**src/rtl/flash_cmd_sequencer_pkg.sv**
```systemverilog
// Flash command sequencer shared definitions:
// CFI command words, op codes, status bits and FSM states.
package flash_cmd_sequencer_pkg;

   localparam int ADDR_W = 23;
   localparam int DATA_W = 16;

   localparam logic [DATA_W-1:0] CFI_READ_ARRAY   = 16'h00FF;
   localparam logic [DATA_W-1:0] CFI_READ_STATUS  = 16'h0070;
   localparam logic [DATA_W-1:0] CFI_PROGRAM      = 16'h0040;
   localparam logic [DATA_W-1:0] CFI_ERASE        = 16'h0020;
   localparam logic [DATA_W-1:0] CFI_CONFIRM      = 16'h00D0;
   localparam logic [DATA_W-1:0] CFI_UNLOCK       = 16'h0060;
   localparam logic [DATA_W-1:0] CFI_CLEAR_STATUS = 16'h0050;

   localparam logic [2:0] OP_READ        = 3'd0;
   localparam logic [2:0] OP_PROGRAM     = 3'd1;
   localparam logic [2:0] OP_ERASE       = 3'd2;
   localparam logic [2:0] OP_UNLOCK      = 3'd3;
   localparam logic [2:0] OP_READ_STATUS = 3'd4;

   localparam int SR_READY     = 7;
   localparam int SR_ERASE_ERR = 5;
   localparam int SR_PROG_ERR  = 4;
   localparam int SR_VPP_ERR   = 3;
   localparam int SR_LOCK_ERR  = 1;

   typedef enum logic [2:0] {
      S_IDLE,
      S_ISSUE,
      S_WAIT,
      S_POLL_CHK,
      S_EXIT_CHK,
      S_DONE
   } seq_state_e;

   function automatic logic op_reserved(input logic [2:0] op);
      return op > OP_READ_STATUS;
   endfunction

   function automatic logic status_err(input logic [DATA_W-1:0] s);
      return s[SR_ERASE_ERR] | s[SR_PROG_ERR] | s[SR_VPP_ERR] | s[SR_LOCK_ERR];
   endfunction

   // First bus write of every command sequence
   function automatic logic [DATA_W-1:0] setup_word(input logic [2:0] op);
      case (op)
         OP_PROGRAM:     return CFI_PROGRAM;
         OP_ERASE:       return CFI_ERASE;
         OP_UNLOCK:      return CFI_UNLOCK;
         OP_READ_STATUS: return CFI_READ_STATUS;
         default:        return CFI_READ_ARRAY;
      endcase
   endfunction

endpackage

```
**src/rtl/flash_cmd_sequencer_port.sv**
```systemverilog
// One controller access: req pulse, then wait for ready.
// Address/data/wren are held from the req cycle through ready.
module flash_port_access
   import flash_cmd_sequencer_pkg::*;
(
   input  logic              clk,
   input  logic              rst,
   input  logic              start,
   input  logic              wren,
   input  logic [ADDR_W-1:0] addr,
   input  logic [DATA_W-1:0] wdata,
   output logic              busy,
   output logic              done,
   output logic [DATA_W-1:0] rdata,
   output logic [ADDR_W-1:0] mem_address,
   output logic [DATA_W-1:0] mem_wdata,
   output logic              mem_req,
   output logic              mem_wren,
   input  logic [DATA_W-1:0] mem_rdata,
   input  logic              mem_ready
);

   logic              pending;
   logic              wren_q;
   logic [ADDR_W-1:0] addr_q;
   logic [DATA_W-1:0] wdata_q;
   logic [DATA_W-1:0] rdata_q;

   assign busy  = pending;
   assign done  = pending & mem_ready;
   assign rdata = done ? mem_rdata : rdata_q;

   assign mem_req     = start;
   assign mem_address = start ? addr  : addr_q;
   assign mem_wdata   = start ? wdata : wdata_q;
   assign mem_wren    = start ? wren  : wren_q;

   // Latch access fields on start; track the outstanding access
   always_ff @(posedge clk or posedge rst) begin
      if (rst) begin
         pending <= 1'b0;
         wren_q  <= 1'b0;
         addr_q  <= '0;
         wdata_q <= '0;
         rdata_q <= '0;
      end else begin
         if (start) begin
            pending <= 1'b1;
            wren_q  <= wren;
            addr_q  <= addr;
            wdata_q <= wdata;
         end else if (done) begin
            pending <= 1'b0;
         end
         if (done) rdata_q <= mem_rdata;
      end
   end

endmodule

```
**src/rtl/flash_cmd_sequencer.sv**
```systemverilog
// Turns one high-level flash command into its CFI bus-cycle
// sequence, with status polling, error clear and array-mode exit.
module flash_cmd_sequencer
   import flash_cmd_sequencer_pkg::*;
#(
   parameter int                POLL_W     = 25,
   parameter logic [POLL_W-1:0] POLL_LIMIT = 25'd25_000_000
) (
   input  logic              clk,
   input  logic              rst,
   input  logic              cmd_valid,
   input  logic [2:0]        cmd_op,
   input  logic [ADDR_W-1:0] cmd_addr,
   input  logic [DATA_W-1:0] cmd_data,
   output logic              cmd_ready,
   output logic              done,
   output logic [DATA_W-1:0] result,
   output logic              err,
   output logic              timeout,
   output logic [ADDR_W-1:0] mem_address,
   output logic [DATA_W-1:0] mem_wdata,
   output logic              mem_req,
   output logic              mem_wren,
   input  logic [DATA_W-1:0] mem_rdata,
   input  logic              mem_ready
);

   seq_state_e        state, state_d;
   logic [2:0]        op_q;
   logic [ADDR_W-1:0] addr_q;
   logic [DATA_W-1:0] data_q;
   logic [1:0]        step;
   logic [POLL_W-1:0] poll_cnt;
   logic              array_mode;
   logic              clr_sent;
   logic              exit_ff;

   logic              accept, op_rd, poll_end;
   logic              acc_start, acc_wren, acc_busy, acc_done;
   logic [DATA_W-1:0] acc_wdata, acc_rdata;

   assign accept   = cmd_valid & cmd_ready;
   assign op_rd    = (op_q == OP_READ) | (op_q == OP_READ_STATUS);
   assign poll_end = result[SR_READY] | (poll_cnt == POLL_LIMIT);

   flash_port_access u_port (
      .clk         (clk),
      .rst         (rst),
      .start       (acc_start),
      .wren        (acc_wren),
      .addr        (addr_q),
      .wdata       (acc_wdata),
      .busy        (acc_busy),
      .done        (acc_done),
      .rdata       (acc_rdata),
      .mem_address (mem_address),
      .mem_wdata   (mem_wdata),
      .mem_req     (mem_req),
      .mem_wren    (mem_wren),
      .mem_rdata   (mem_rdata),
      .mem_ready   (mem_ready)
   );

   // State register
   always_ff @(posedge clk or posedge rst) begin
      if (rst) state <= S_IDLE;
      else     state <= state_d;
   end

   // Next state: step 0/1 are command writes, 2 polls, 3 exits
   always_comb begin
      state_d = state;
      unique case (state)
         S_IDLE, S_DONE: begin
            if (accept) state_d = op_reserved(cmd_op) ? S_DONE : S_ISSUE;
            else        state_d = S_IDLE;
         end
         S_ISSUE: if (!acc_busy) state_d = S_WAIT;
         S_WAIT: begin
            if (acc_done) begin
               unique case (step)
                  2'd0: state_d = S_ISSUE;
                  2'd1: state_d = op_rd ? S_DONE : S_ISSUE;
                  2'd2: state_d = S_POLL_CHK;
                  2'd3: state_d = exit_ff ? S_DONE : S_EXIT_CHK;
               endcase
            end
         end
         S_POLL_CHK: state_d = poll_end ? S_EXIT_CHK : S_ISSUE;
         S_EXIT_CHK: state_d = S_ISSUE;
         default:    state_d = S_IDLE;
      endcase
   end

   // Outputs: handshake flags and the bus word for the current step
   always_comb begin
      cmd_ready = (state == S_IDLE) | (state == S_DONE);
      done      = (state == S_DONE);
      acc_start = (state == S_ISSUE) & ~acc_busy;
      acc_wren  = 1'b0;
      acc_wdata = '0;
      unique case (step)
         2'd0: begin
            acc_wren  = 1'b1;
            acc_wdata = setup_word(op_q);
         end
         2'd1: begin
            if (!op_rd) begin
               acc_wren  = 1'b1;
               acc_wdata = (op_q == OP_PROGRAM) ? data_q : CFI_CONFIRM;
            end
         end
         2'd2: acc_wren = 1'b0;
         2'd3: begin
            acc_wren  = 1'b1;
            acc_wdata = exit_ff ? CFI_READ_ARRAY : CFI_CLEAR_STATUS;
         end
      endcase
   end

   // Command context, step index, poll count and completion status
   always_ff @(posedge clk or posedge rst) begin
      if (rst) begin
         op_q       <= '0;
         addr_q     <= '0;
         data_q     <= '0;
         step       <= '0;
         poll_cnt   <= '0;
         result     <= '0;
         err        <= 1'b0;
         timeout    <= 1'b0;
         array_mode <= 1'b0;
         clr_sent   <= 1'b0;
         exit_ff    <= 1'b0;
      end else if (accept) begin
         op_q     <= cmd_op;
         addr_q   <= cmd_addr;
         data_q   <= cmd_data;
         poll_cnt <= '0;
         result   <= '0;
         err      <= op_reserved(cmd_op);
         timeout  <= 1'b0;
         clr_sent <= 1'b0;
         exit_ff  <= 1'b0;
         step     <= (cmd_op == OP_READ && array_mode) ? 2'd1 : 2'd0;
         if (cmd_op != OP_READ && !op_reserved(cmd_op)) array_mode <= 1'b0;
      end else begin
         case (state)
            S_WAIT: begin
               if (acc_done) begin
                  if (!acc_wren) result <= acc_rdata;
                  case (step)
                     2'd0: step <= 2'd1;
                     2'd1: begin
                        if (op_rd) array_mode <= (op_q == OP_READ);
                        else       step <= 2'd2;
                     end
                     2'd2: if (poll_cnt != '1) poll_cnt <= poll_cnt + 1'b1;
                     2'd3: if (exit_ff) array_mode <= 1'b1;
                  endcase
               end
            end
            S_POLL_CHK: begin
               if (poll_end) begin
                  step    <= 2'd3;
                  timeout <= ~result[SR_READY];
                  err     <= status_err(result) | ~result[SR_READY];
               end
            end
            S_EXIT_CHK: begin
               if (status_err(result) && !clr_sent) begin
                  clr_sent <= 1'b1;
                  exit_ff  <= 1'b0;
               end else begin
                  exit_ff  <= 1'b1;
               end
            end
            default: ;
         endcase
      end
   end

endmodule
```
**config.mk**
```make
export PLATFORM = ihp-sg13g2
export DESIGN_NAME = flash_cmd_sequencer
export DESIGN_NICKNAME = d
export VERILOG_FILES = /design/src/rtl/flash_cmd_sequencer_pkg.sv /design/src/rtl/flash_cmd_sequencer_port.sv /design/src/rtl/flash_cmd_sequencer.sv
export SDC_FILE = /design/constraint.sdc
export NUM_CORES = 1
export LEC_CHECK = 0
export BUFFER_PORTS_ARGS = -buffer_cell sg13g2_buf_4
export CAP_MARGIN = 25
export CELL_PAD_IN_SITES_DETAIL_PLACEMENT = 1
export CELL_PAD_IN_SITES_GLOBAL_PLACEMENT = 1
export CORE_ASPECT_RATIO = 0.75
export CORE_MARGIN = 24
export CORE_UTILIZATION = 46
export CTS_BUF_LIST = sg13g2_buf_16
export DETAILED_ROUTE_END_ITERATION = 8
export GPL_ROUTABILITY_DRIVEN = 0
export PLACE_DENSITY_LB_ADDON = 0.12
export SLEW_MARGIN = 20
export SYNTH_ARGS = -nofsm -noshare
export SYNTH_HDL_FRONTEND = slang
export SYNTH_SLANG_ARGS = --single-unit
```
**constraint.sdc**
```tcl
create_clock -name clk -period 3.4 [get_ports clk]
set_input_delay 0.34 -clock clk [delete_from_list [all_inputs] [get_ports clk]]
set_output_delay 0.34 -clock clk [all_outputs]
set_load 0.05 [all_outputs]
```
Word level (Yosys, flattened, before mapping)
Index checks and enable logic that the tools add are counted.

Bits in registers: 150. Bits of input ports: 62. Word-level logic and storage cells: 142.

Add/subtract/negate cells: 1. $lt $le $gt $ge: 1. Equal/unequal tests: 24. Muxes and demuxes: 57. Bitwise gates (word level): 12. Reduce and logical (&&, ||, !) cells: 30.

Operator list (count): 16-bit two-way mux (8); 25-bit two-way mux (5); 16-bit one-hot mux with 3 select lines (1); 8-bit one-hot mux with 4 select lines (1); 25-bit by 1-bit adder with 25-bit output, second input constant (1); 25-bit == test, second input constant (1); 25-bit != test, second input constant (1); 1-bit two-way mux (24); 23-bit two-way mux (1); 3-bit two-way mux (6); 2-bit nonzero test (9); 3-bit one-hot mux with 5 select lines (1); 3-bit by 2-bit == test with 1-bit output, second input constant (4); 3-bit != test, second input constant (4); 3-bit one-hot mux with 4 select lines (1); 3-bit == test, second input constant (3); 3-bit zero test (3); 3-bit nonzero test (3); 2-bit two-way mux (4); 8-bit two-way mux (1); 4-bit != test, second input constant (2); 2-bit one-hot mux with 2 select lines (2); 1-bit bitwise OR (7); 3-bit by 1-bit == test with 1-bit output, second input constant (2); other kinds (18) (30).

Longest topological paths before layout
Gate-level depths: netlist (run 1).

Word-level depth: 8. Depth in mapped cells: 10.

By module
Synthesis (run 1) repeated with hierarchy kept, for this count alone.

Cells, all modules: 585. Area, all modules: 12761.6 µm².

By module, submodules not included: flash_cmd_sequencer (times used 1, cells an instance 459, area an instance 8715.5 µm²); flash_port_access (times used 1, cells an instance 126, area an instance 4046.1 µm²).

Least setup slack after synthesis (run 1)
No wires, ideal clock.

Kind: register -> output. Start: reg state[0]. End: out mem_wdata[10]. Arrival time: 1.283 ns. Setup slack: 1.777 ns. Stages on the path, launching flop included: 9. Cell sequence: dfrbpq_1 > buf_4 > inv_1 > nor2_1 > nand3_1 > buf_2 > inv_1 > buf_1 > o21ai_1.

Word-level cells in the longest chain between the ends: 3.

Ends and longest elaborated chain: from (decl) (line flash_cmd_sequencer.sv:28) `seq_state_e state, state_d;`; from (signal assigned) (line flash_cmd_sequencer.sv:67) `else state <= state_d;`; 3-bit by 1-bit == test with 1-bit output (line flash_cmd_sequencer.sv:99) `acc_start = (state == S_ISSUE) & ~acc_busy;`; 1-bit bitwise AND (line flash_cmd_sequencer.sv:99); net mem_req (line flash_cmd_sequencer.sv:22) `output logic mem_req,`; 16-bit two-way mux (line flash_cmd_sequencer_port.sv:35) `assign mem_wdata = start ? wdata : wdata_q;`; to (decl) (line flash_cmd_sequencer.sv:21) `output logic [DATA_W-1:0] mem_wdata,`.

The timed path passes the listed nets, and every way through them passes these cells.

Worst setup path after layout (run 1)
Start: reg state[1]. End: out mem_address[13].

Word-level cells in the longest chain between the ends: 3.

Ends and longest elaborated chain: 3-bit by 1-bit == test with 1-bit output (line flash_cmd_sequencer.sv:99); 1-bit bitwise AND (line flash_cmd_sequencer.sv:99); 23-bit two-way mux; to (decl) (line flash_cmd_sequencer.sv:20) `output logic [ADDR_W-1:0] mem_address,`.

Every way passes these cells.

==> metrics.md, run 1 <==
| Metric | Value |
|---|---|
| Power share of the sequential group | 0.379 |
| Chip width | 230 microns |
| Total Die Area | 42500 sq um |
| RSZ-0062 raised after global routing | no |
| Area of the core | 24100 sq um |
| First-pass GRT wire length | 40000 microns |
| Fin crit period | 2.28 ns |
| Required time of the critical path | 3.06 ns |
| H-tree depth | 5 |
| Synth top area cells | dfrbpq_1, mux2_1, o21ai_1 |
| Port bufs | 122 |
| Clock Sinks | 134 |
| Worst IR drop on VDD | 5540 uV |
| Fraction of layout cells with a size suffix above 1 | 0.233 |
| Clock network fraction of design power | 0.347 |
| Largest family of logic cells by synthesized area | simple AND/OR/NAND/NOR gates |
| Syn Std Cell Area | 11400 sq um |
| CP max stage cell | buf_1 |
| IO Pins | 123 |
| Critical Path Start Type | flip-flop |
| Sw frac | 0.271 |
| Mux share of post-synthesis cell area | 0.119 |
| Largest net degree at the start of global routing | 17 |
| Post-synth top flop | dfrbpq_1 |
| Area delta synth->final | 34.3% |
| Cell Rows | 35 |
| Post-CTS Resized | 0 |
| Relative slew margins | 0.848 |
| Failing checks | fanout limit |
| Cell count after synthesis | 582 |
| Clock Skews | 0.00956 ns |
| Starting Density | 0.475 |
| Post-CTS Hold Buffers | 0 |
| Via Count | 4911 |
| Setup TNS | 0 ns |
| Simple-gate area share of the yosys netlist | 0.155 |
| Nets | 827 |
| Avg Synthesized Cell Area | 19.7 sq um |
| Critical Path AT | 1.94 ns |
| Int Power | 5.86 mW |
| Critical path class | flip-flop to output pin |
| Largest stage delay, worst path | 0.26 ns |
| Final hold vios | 0 |
| Grt ovf | 0 |
| Tap cell count | 0 |
| Clock-pin slew on the worst setup and hold paths | 0.02 ns |
| Root Driver | buf_16 |
| Metal2 GRT Util | 0.200 |
| CTS tree | done |
| First-pass iteration count of the detailed router | 4 |
| CP cell instances | nor2_1 > nand3_1 > buf_1 > buf_1 > buf_1 > buf_1 > mux2_1 > buf_4 |
| Synth Warn # | 1 |
| Post-DP HPWL | 19000 microns |
| Worst-path maximum fanout | 8 |
| Final wirelength | 25900 microns |
| Pins over their fanout limit | 1 |
| Post-synthesis compound-gate area fraction | 0.0816 |
| WP buf/inv | 5 |
| FMAX | 0.439 GHz |
| Leak pwr | 615 nW |
| DRT antenna net count | 0 |
| Hold WC Path Type | input port to flip-flop |
| Initial antenna violation count | 0 |
| Comb pwr share | 0.274 |
| Crit end category | output pin |
| Drt first-iter violations | 236 |
| GR Metal4 Demand/Resource | 0 |
| Wire per inst | 33.7 microns |
| Max Cap Violations | 0 |
| Gr usage total | 0.0825 |
| Net Count, Synth | 644 |
| Synth Register Bits | 134 |
| Yosys cell types | 34 |
| Worst slew pin tran | 0.380 ns |
| Vias in the first global route | 5470 |
| Commonest cells in the netlist | dfrbpq_1, mux2_1, inv_1, o21ai_1, nand2_1 |
| CTS Buf Count | 49 |
| Pwr Density | 524 nW/um^2 |
| Final setup vio count | 0 |
| Synth top area share | 0.574 |
| Setup bufs post-CTS | 0 |
| GR Util Metal3 | 0.136 |
| Sw power | 2.18 mW |
| Post-synthesis sequential area ratio | 0.574 |
| Maximum buffer depth of the clock tree | 3 |
| Most instantiated library cell after synthesis | dfrbpq_1 |
| Final routed DRC violation total | 0 |
| Tcrit/Tclk final | 0.670 |
| Die H | 185 microns |
| Final Max Tran Viols | 0 |
| Most common cell on crit path | buf_1 |
| Status | complete, but fails checks |
| Via/cell ratio | 6.39 |
| Synth area leader | dfrbpq_1 |
| Post-synthesis xor/xnor area fraction | 0.00634 |
| Worst-Skew Late Latency | 0.29 ns |
| Power Total | 8.05 mW |
| Grt peak-use layer | Metal2 |
| Fin util | 0.638 |
| CP delay by family, top | buffers and inverters |
| Antenna diodes | 0 |
==> final timing paths <==
check / start / endpoint / slack, ns / depth (start not counted)
hold / removal: cmd_op[1] / op_q[1] / 0.23 / 3
setup / recovery: state[1] / mem_address[13] / 1.12 / 8
min in group asynchronous: rst / op_q[0] / 0.43 / 2
setup reg to reg: state[2] / addr_q[0] / 1.42 / 8
max in group asynchronous: rst / result[9] / 2.16 / 5
hold reg to reg: result[6] / result[6] / 0.29 / 2
==> metal layers <==
| metal | up-vias | wire length [microns] |
|---|---|---|
| Metal4 | 3 | 211 |
| Metal5 | - | 16 |
| Metal1 | 2495 | - |
| Metal2 | 2363 | 13900 |
| Metal3 | 50 | 11800 |
==> registers in the layout, indices dropped and copies added, names as in the netlist <==
name            count
array_mode          1
timeout             1
op_q                3
addr_q             23
u_port.busy         1
exit_ff             1
err                 1
poll_cnt           25
state               3
u_port.addr_q      23
u_port.wren_q       1
result             16
clr_sent            1
u_port.wdata_q     16
step                2
data_q             16
==> kinds of logic (layout without fill, tap and decap cells) <==
logic type | count (synthesis) | in the layout
flops | 134 | 134
mux | 75 | 75
compound gates | 95 | 95
simple gates | 184 | 184
buf+inv | 89 | 276
xor+xnor | 5 | 5
==> worst reg2reg max path, delay by kind of cell (launching register included) <==
kind	cells	stage delay [ns]
XOR/XNOR	1	0.15
buffers and inverters	5	1.05
flip-flops	1	0.18
multiplexers	1	0.23
AND/OR/NAND/NOR	1	0.25
==> power groups by stage <==
stage	logic (mW)	clock network, mW	registers (mW)
CTS	2.23	2.81	3.05
finish	2.20	2.79	3.05
floorplan	1.46	0	3.04
global route	2.36	2.88	3.09
global placement	2.15	0	3.04
detailed placement	2.19	0	3.06
==> cell usage in the layout (no fill, tap or decap), types with 11 or more instances in the layout <==
| cell type | n |
|---|---|
| buf_1 | 51 |
| nand2_1 | 45 |
| nand3_1 | 25 |
| a21oi_1 | 23 |
| buf_4 | 122 |
| inv_1 | 54 |
| buf_16 | 49 |
| nor3_1 | 15 |
| dfrbpq_1 | 134 |
| mux2_1 | 75 |
| a22oi_1 | 11 |
| o21ai_1 | 48 |
| nor2_1 | 19 |
==> final cells by class <==
class | count | area [sq um]
clock buffer | 49 | 2220
multi-input combinational | 359 | 4140
sequential | 134 | 6560
inverter | 48 | 261
clock inverter | 6 | 32.7
fill | 1373 | 8700
timing repair buffer | 173 | 2140
==> per-stage QoR <==
stage	hold WS [ns]	instances	instance area, sq um	setup slack [ns]
5_1_grt	0.216	769	15400	0.964
2_1_floorplan	0.267	582	11400	0.563
3_5_place_dp	0.281	714	13100	1.45
6_report	0.230	769	15400	1.12
4_1_cts	0.212	769	15400	1.10
3_3_place_gp	0.276	714	13100	1.54
No activity file was read; power rests on OpenSTA's default activity.
==> run 2, diff against run 1 <==
clock period = 2.24 ns   (was 3.4 ns; I/O delays follow)
==> run 2 against run 1 <==
Compared with the run above: the flow still finishes with violations (fanout limit); sequential power increased by 52%; core utilization up 0.21 points; non-clock buffer count up 6; cell count increased by 0.78%; clock-buffer cell count is the same; clock power rose by 52%; sequential share of layout area is 0.14 points lower; wire length up 3.0%; critical path type unchanged; largest cell class unchanged; largest power group unchanged.
==> metrics.md, run 2 (same netlist as run 1, synthesis figures left out) <==
| Metric | Value |
|---|---|
| CTS Buf Count | 49 (unchanged) |
| Worst-path maximum fanout | 8 (unchanged) |
| Comb pwr share | 0.274 (about the same) |
| DRT antenna net count | 0 (unchanged) |
| Largest register FFs | 25 (unchanged) |
| Sw frac | 0.272 (+0.000421) |
| Worst IR drop on VDD | 9250 uV (+67%) |
| Starting Density | 0.475 (unchanged) |
| Maximum buffer depth of the clock tree | 3 (unchanged) |
| Cell Rows | 35 (unchanged) |
| FILL cells | 1346 (-2.0%) |
| Area of the core | 24100 sq um (unchanged) |
| Final setup vio count | 0 (unchanged) |
| Nets | 833 (+0.73%) |
| Setup TNS | 0 ns (unchanged) |
| Power share of the sequential group | 0.380 (about the same) |
| Via/cell ratio | 6.37 (-0.25%) |
| Status | complete, but fails checks |
| FMAX | 0.499 GHz |
| Failing checks | fanout limit |
| Required time of the critical path | 2.02 ns (-1.04 ns) |
| Tap cell count | 0 (unchanged) |
| Relative slew margins | 0.830 (-0.0181) |
| IO Pins | 123 (unchanged) |
| Root Driver | buf_16 |
| Commonest non-fill, non-tap cell in the layout | dfrbpq_1 |
| Fin crit period | 2.00 ns |
| First-pass GRT wire length | 40900 microns (+2.1%) |
| Final routed DRC violation total | 0 (unchanged) |
| Final wirelength | 26700 microns (+3.0%) |
| Fraction of layout cells with a size suffix above 1 | 0.236 (+0.00336) |
| Most frequent cells in the layout | dfrbpq_1, buf_4, mux2_1 |
| Pwr Density | 794 nW/um^2 (+52%) |
| H-tree depth | 5 (unchanged) |
| Top reg by flops | poll_cnt |
| Final hold vios | 0 (unchanged) |
| Top flop regs | poll_cnt (25), addr_q (23), u_port.addr_q (23) |
| Antenna diodes | 0 (unchanged) |
| Critical Path Start Type | flip-flop |
| Critical path class | flip-flop to output pin |
| Register area | 6560 sq um (unchanged) |
| Pins over their fanout limit | 1 (unchanged) |
| Area delta synth->final | 34.7% |
| Vias in the first global route | 5530 (+1.1%) |
| Tcrit/Tclk final | 0.895 |
| Clock network fraction of design power | 0.346 (about the same) |
| Crit end category | output pin |
| Clock-pin slew on the worst setup and hold paths | 0.02 ns (about the same) |
| Max Cap Violations | 0 (unchanged) |
| Chip width | 230 microns (unchanged) |
| First-pass iteration count of the detailed router | 4 (unchanged) |
| Clock Skews | 0.0165 ns (+0.00694 ns) |
| Largest net degree at the start of global routing | 17 (unchanged) |
| Int Power | 8.91 mW (+52%) |
| Final worst slack | 0.236 ns (-0.885 ns) |
| Post-DP HPWL | 19400 microns (+2.0%) |
| Initial antenna violation count | 0 (unchanged) |
| Sw power | 3.33 mW (+52%) |
| Die H | 185 microns (unchanged) |
| RSZ-0062 raised after global routing | no |
| Worst slew pin tran | 0.426 ns (+0.0454 ns) |
| Critical Path AT | 1.78 ns (-0.16 ns) |
| Multi-input gate area | 4140 sq um (unchanged) |
| Clock Sinks | 134 (unchanged) |
| Pre-CTS setup slack | 0.449 ns (-0.998 ns) |
| Drt first-iter violations | 228 (-3.4%) |
| Worst-Skew Late Latency | 0.29 ns (about the same) |
| Total Die Area | 42500 sq um (unchanged) |
| Port bufs | 122 (unchanged) |
| Grt ovf | 0 (unchanged) |
| Leak pwr | 614 nW (-0.17%) |
| Final Max Tran Viols | 0 (unchanged) |
| Gr usage total | 0.0840 (+0.00156) |
| CTS tree | done |
| Hold WC Path Type | input port to flip-flop |
| Wire per inst | 34.4 microns (+2.2%) |
| Via Count | 4937 (+0.53%) |
## run 2: changes by cell type in the layout (fill, tap and decap cells not counted), sizes merged
| cell | change |
|---|---|
| buf | +6 |
## run 2: worst max-delay path: stages (launching register included)
cell and delay (ns):
dfrbpq_1 0.21, buf_1 0.14, inv_1 0.08, nor2_1 0.10, nand3_1 0.14, buf_2 0.12
buf_1 0.16, buf_2 0.19, mux2_1 0.20, buf_4 0.15
## run 2: worst paths after layout
kind	from	end	slack, ns	depth (start not counted)
setup / recovery	state[0]	mem_address[7]	0.24	9
hold / removal	mem_ready	u_port.busy	0.1	2
setup reg to reg	poll_cnt[0]	poll_cnt[3]	0.52	7
hold reg to reg	result[10]	result[10]	0.28	2
max in group asynchronous	rst	u_port.wdata_q[12]	1.25	5
min in group asynchronous	rst	poll_cnt[4]	0.22	2
## run 2: power by group through the flow
stage | sequential, mW | combinational [mW] | clock (mW)
2_1_floorplan | 4.60 | 2.22 | 0
3_3_place_gp | 4.63 | 3.25 | 0
3_5_place_dp | 4.65 | 3.33 | 0
4_1_cts | 4.65 | 3.39 | 4.26
5_1_grt | 4.71 | 3.59 | 4.38
6_report | 4.65 | 3.35 | 4.24
## run 2: repair_timing
item | 4_1_cts | 5_1_grt
hold endpoints to repair | 0 | 0
hold buffers | 0 | 0
setup buffers | 0 | 2
endpoints found under the setup margin | 0 | 23
resized for setup | 0 | 2
## run 2: per-layer routing
| layer | wire [microns] | up-vias | share of wire | global-route usage |
|---|---|---|---|---|
| Metal5 | 11 | - | 0.00041 | 0 |
| Metal4 | 306 | 3 | 0.011 | 0.00135 |
| Metal3 | 11900 | 65 | 0.44 | 0.136 |
| Metal2 | 14500 | 2363 | 0.54 | 0.206 |
| Metal1 | - | 2506 | - | - |
## run 2: through the flow
step	instances	utilization	hold WS [ns]	instance area [sq um]	total power [mW]
2_1_floorplan	582	-	0.267	11400	6.82
3_3_place_gp	718	0.546	0.277	13100	7.88
3_5_place_dp	718	0.546	0.281	13100	7.98
4_1_cts	773	0.640	0.0711	15400	12.3
5_1_grt	775	0.640	0.0540	15400	12.7
6_report	775	0.640	0.0968	15400	12.2
## run 2: area by class of cell
cell class	instances	share of cell area
multi-input combinational	359	0.269
timing repair buffer	179	0.142
sequential	134	0.426
clock inverter	6	0.00212
inverter	48	0.0171
clock buffer	49	0.144
==> run 3, diff against run 2 <==
PLACE_DENSITY_LB_ADDON = 0.08   (was 0.12)
==> run 3 against run 2 <==
Compared with the run above: the flow still finishes with violations (fanout limit); clock-buffer cell count unchanged; via count is 1.2% lower; register-to-register slack better by 0.11 ns; non-clock buffer count up 4; first-iteration DRC count rose by 21%; sequential cell count did not move; highest routed layer is now Metal4.
==> metrics.md, run 3 (same netlist as run 1, synthesis figures left out) <==
| Metric | Value |
|---|---|
| Status | complete, but fails checks |
| Failing checks | fanout limit |
| Final hold vios | 0 (unchanged) |
| Port bufs | 122 (unchanged) |
| Cell Rows | 35 (unchanged) |
| Gr usage total | 0.0818 (-0.00218) |
| Chip width | 230 microns (unchanged) |
| Nets | 837 (+0.48%) |
| Reg-to-reg startpoint | poll_cnt[0] |
| CP endpoint | mem_address[20] |
| Grt peak-use layer | Metal2 |
| Worst slew pin tran | 0.405 ns (-0.0207 ns) |
| Max Cap Violations | 0 (unchanged) |
| Grt ovf | 0 (unchanged) |
| Int Power | 8.91 mW (about the same) |
| Root Driver | buf_16 |
| Final routed DRC violation total | 0 (unchanged) |
| GR Util Metal3 | 0.133 (-0.00278) |
| Clock-pin slew on the worst setup and hold paths | 0.02 ns (about the same) |
| Commonest non-fill, non-tap cell in the layout | dfrbpq_1 |
| Antenna diodes | 0 (unchanged) |
| Via/cell ratio | 6.26 (-1.7%) |
| Initial antenna violation count | 0 (unchanged) |
| Hold WC Path Type | input port to flip-flop |
| First-pass GRT wire length | 39800 microns (-2.7%) |
| Final Max Tran Viols | 0 (unchanged) |
| Power Total | 12.2 mW (-0.23%) |
| Worst-path maximum fanout | 8 (unchanged) |
| Final setup vio count | 0 (unchanged) |
| Vias in the first global route | 5464 (-1.2%) |
| H-tree depth | 5 (unchanged) |
| Pwr Density | 790 nW/um^2 (-0.42%) |
| Final wirelength | 25700 microns (-3.8%) |
| Sw power | 3.29 mW (-0.97%) |
| FMAX | 0.495 GHz (-0.89%) |
| Reg-to-reg critical path endpoint | poll_cnt[15] |
| Worst IR drop on VDD | 10700 uV (+15%) |
| RSZ-0062 raised after global routing | no |
| Top reg by flops | poll_cnt |
| R2R setup slack | 0.63 ns (+0.11 ns) |
| Wire per inst | 33.0 microns (-4.2%) |
| Fraction of layout cells with a size suffix above 1 | 0.235 (-0.00121) |
| Clock Skews | 0.00724 ns (-0.00925 ns) |
| Comb pwr share | 0.274 (about the same) |
| Power share of the sequential group | 0.380 (about the same) |
| Critical Path Start Type | flip-flop |
| Tap cell count | 0 (unchanged) |
| Fin crit period | 2.02 ns (+0.0180 ns) |
| Setup TNS | 0 ns (unchanged) |
| Crit end category | output pin |
| CTS Buf Count | 49 (unchanged) |
| DRT antenna net count | 0 (unchanged) |
| Critical path class | flip-flop to output pin |
| Maximum buffer depth of the clock tree | 3 (unchanged) |
| First-pass iteration count of the detailed router | 4 (unchanged) |
| GR Metal4 Demand/Resource | 0.000518 (-0.000829) |
| Die H | 185 microns (unchanged) |
| Relative slew margins | 0.838 (+0.00824) |
| Most frequent cells in the layout | dfrbpq_1, buf_4, mux2_1 |
| Tcrit/Tclk final | 0.903 (+0.00804) |
| CTS tree | done |
| R2R cell count | 6 (-1) |
| Largest register FFs | 25 (unchanged) |
| Hold WS | 0.0867 ns (-0.0101 ns) |
| Worst-Skew Late Latency | 0.29 ns (about the same) |
| Total Die Area | 42500 sq um (unchanged) |
| Pins over their fanout limit | 1 (unchanged) |
| Critical Path AT | 1.80 ns (+0.02 ns) |
| Post-CTS Hold Buffers | 0 (unchanged) |
| Area delta synth->final | 35.0% |
| Clock Sinks | 134 (unchanged) |
| Largest net degree at the start of global routing | 17 (unchanged) |
| Post-DP HPWL | 19100 microns (-1.3%) |
| IO Pins | 123 (unchanged) |
| Metal2 GRT Util | 0.201 (-0.00549) |
| FILL cells | 1368 (+1.6%) |
| Via Count | 4880 (-1.2%) |
| Sw frac | 0.270 (-0.00200) |
| CP startpoint | state[0] |
| Top flop regs | poll_cnt (25), addr_q (23), u_port.addr_q (23) |
| Required time of the critical path | 2.02 ns (about the same) |
| Clock network fraction of design power | 0.346 (about the same) |
| Starting Density | 0.475 (unchanged) |
| Leak pwr | 611 nW (-0.57%) |
| Area of the core | 24100 sq um (unchanged) |
| Drt first-iter violations | 277 (+21%) |
## run 3: cell types whose count changed in the layout (fill, tap and decap cells not counted)
| cell | change |
|---|---|
| buf_1 | +4 |
## run 3: repair_timing
action	in CTS	in global routing
setup buffers	0	4
resized for setup	0	1
hold endpoints to repair	0	0
endpoints found under the setup margin	0	13
## run 3: worst min path at each step
stage | start | endpoint | slack [ns] | depth (start not counted)
4_1_cts | mem_ready | u_port.busy | 0.06 | 2
3_5_place_dp | result[0] | result[0] | 0.28 | 2
3_3_place_gp | array_mode | array_mode | 0.28 | 2
5_1_grt | mem_ready | u_port.busy | 0.07 | 2
6_report | mem_ready | u_port.busy | 0.09 | 2
2_1_floorplan | array_mode | array_mode | 0.27 | 2
## run 3: layout make-up
class / count / area [sq um] / share of cell area
sequential: 134 / 6560 / 0.425
multi-input combinational: 359 / 4140 / 0.268
clock buffer: 49 / 2220 / 0.144
timing repair buffer: 183 / 2220 / 0.144
inverter: 48 / 263 / 0.0170
clock inverter: 6 / 32.7 / 0.00211
## run 3: power groups by stage
stage	sequential, mW	clock, mW	combinational [mW]
4_1_cts	4.64	4.25	3.38
5_1_grt	4.70	4.36	3.59
2_1_floorplan	4.60	0	2.22
3_3_place_gp	4.63	0	3.25
3_5_place_dp	4.65	0	3.32
6_report	4.64	4.22	3.35
## run 3: stage by stage
stage | cell area (sq um) | utilization | instances | setup WS, ns
global placement | 13200 | 0.547 | 720 | 0.506
global route | 15400 | 0.642 | 779 | 0.0464
floorplan | 11400 | - | 582 | 0.637
finish | 15400 | 0.642 | 779 | 0.218
detailed placement | 13200 | 0.547 | 720 | 0.436
CTS | 15400 | 0.640 | 775 | 0.0605
## run 3: layer usage
| metal | wire length (microns) | vias up |
|---|---|---|
| Metal1 | - | 2518 |
| Metal2 | 14100 | 2329 |
| Metal3 | 11400 | 33 |
| Metal4 | 184 | 0 |
| Metal5 | 0 | - |
## run 3: worst max-delay path, stage by stage, from the launching register on
cell	delay, ns
dfrbpq_1	0.21
buf_1	0.13
inv_1	0.07
nor2_1	0.09
nand3_1	0.14
buf_2	0.12
buf_1	0.20
buf_2	0.20
mux2_1	0.19
buf_4	0.14
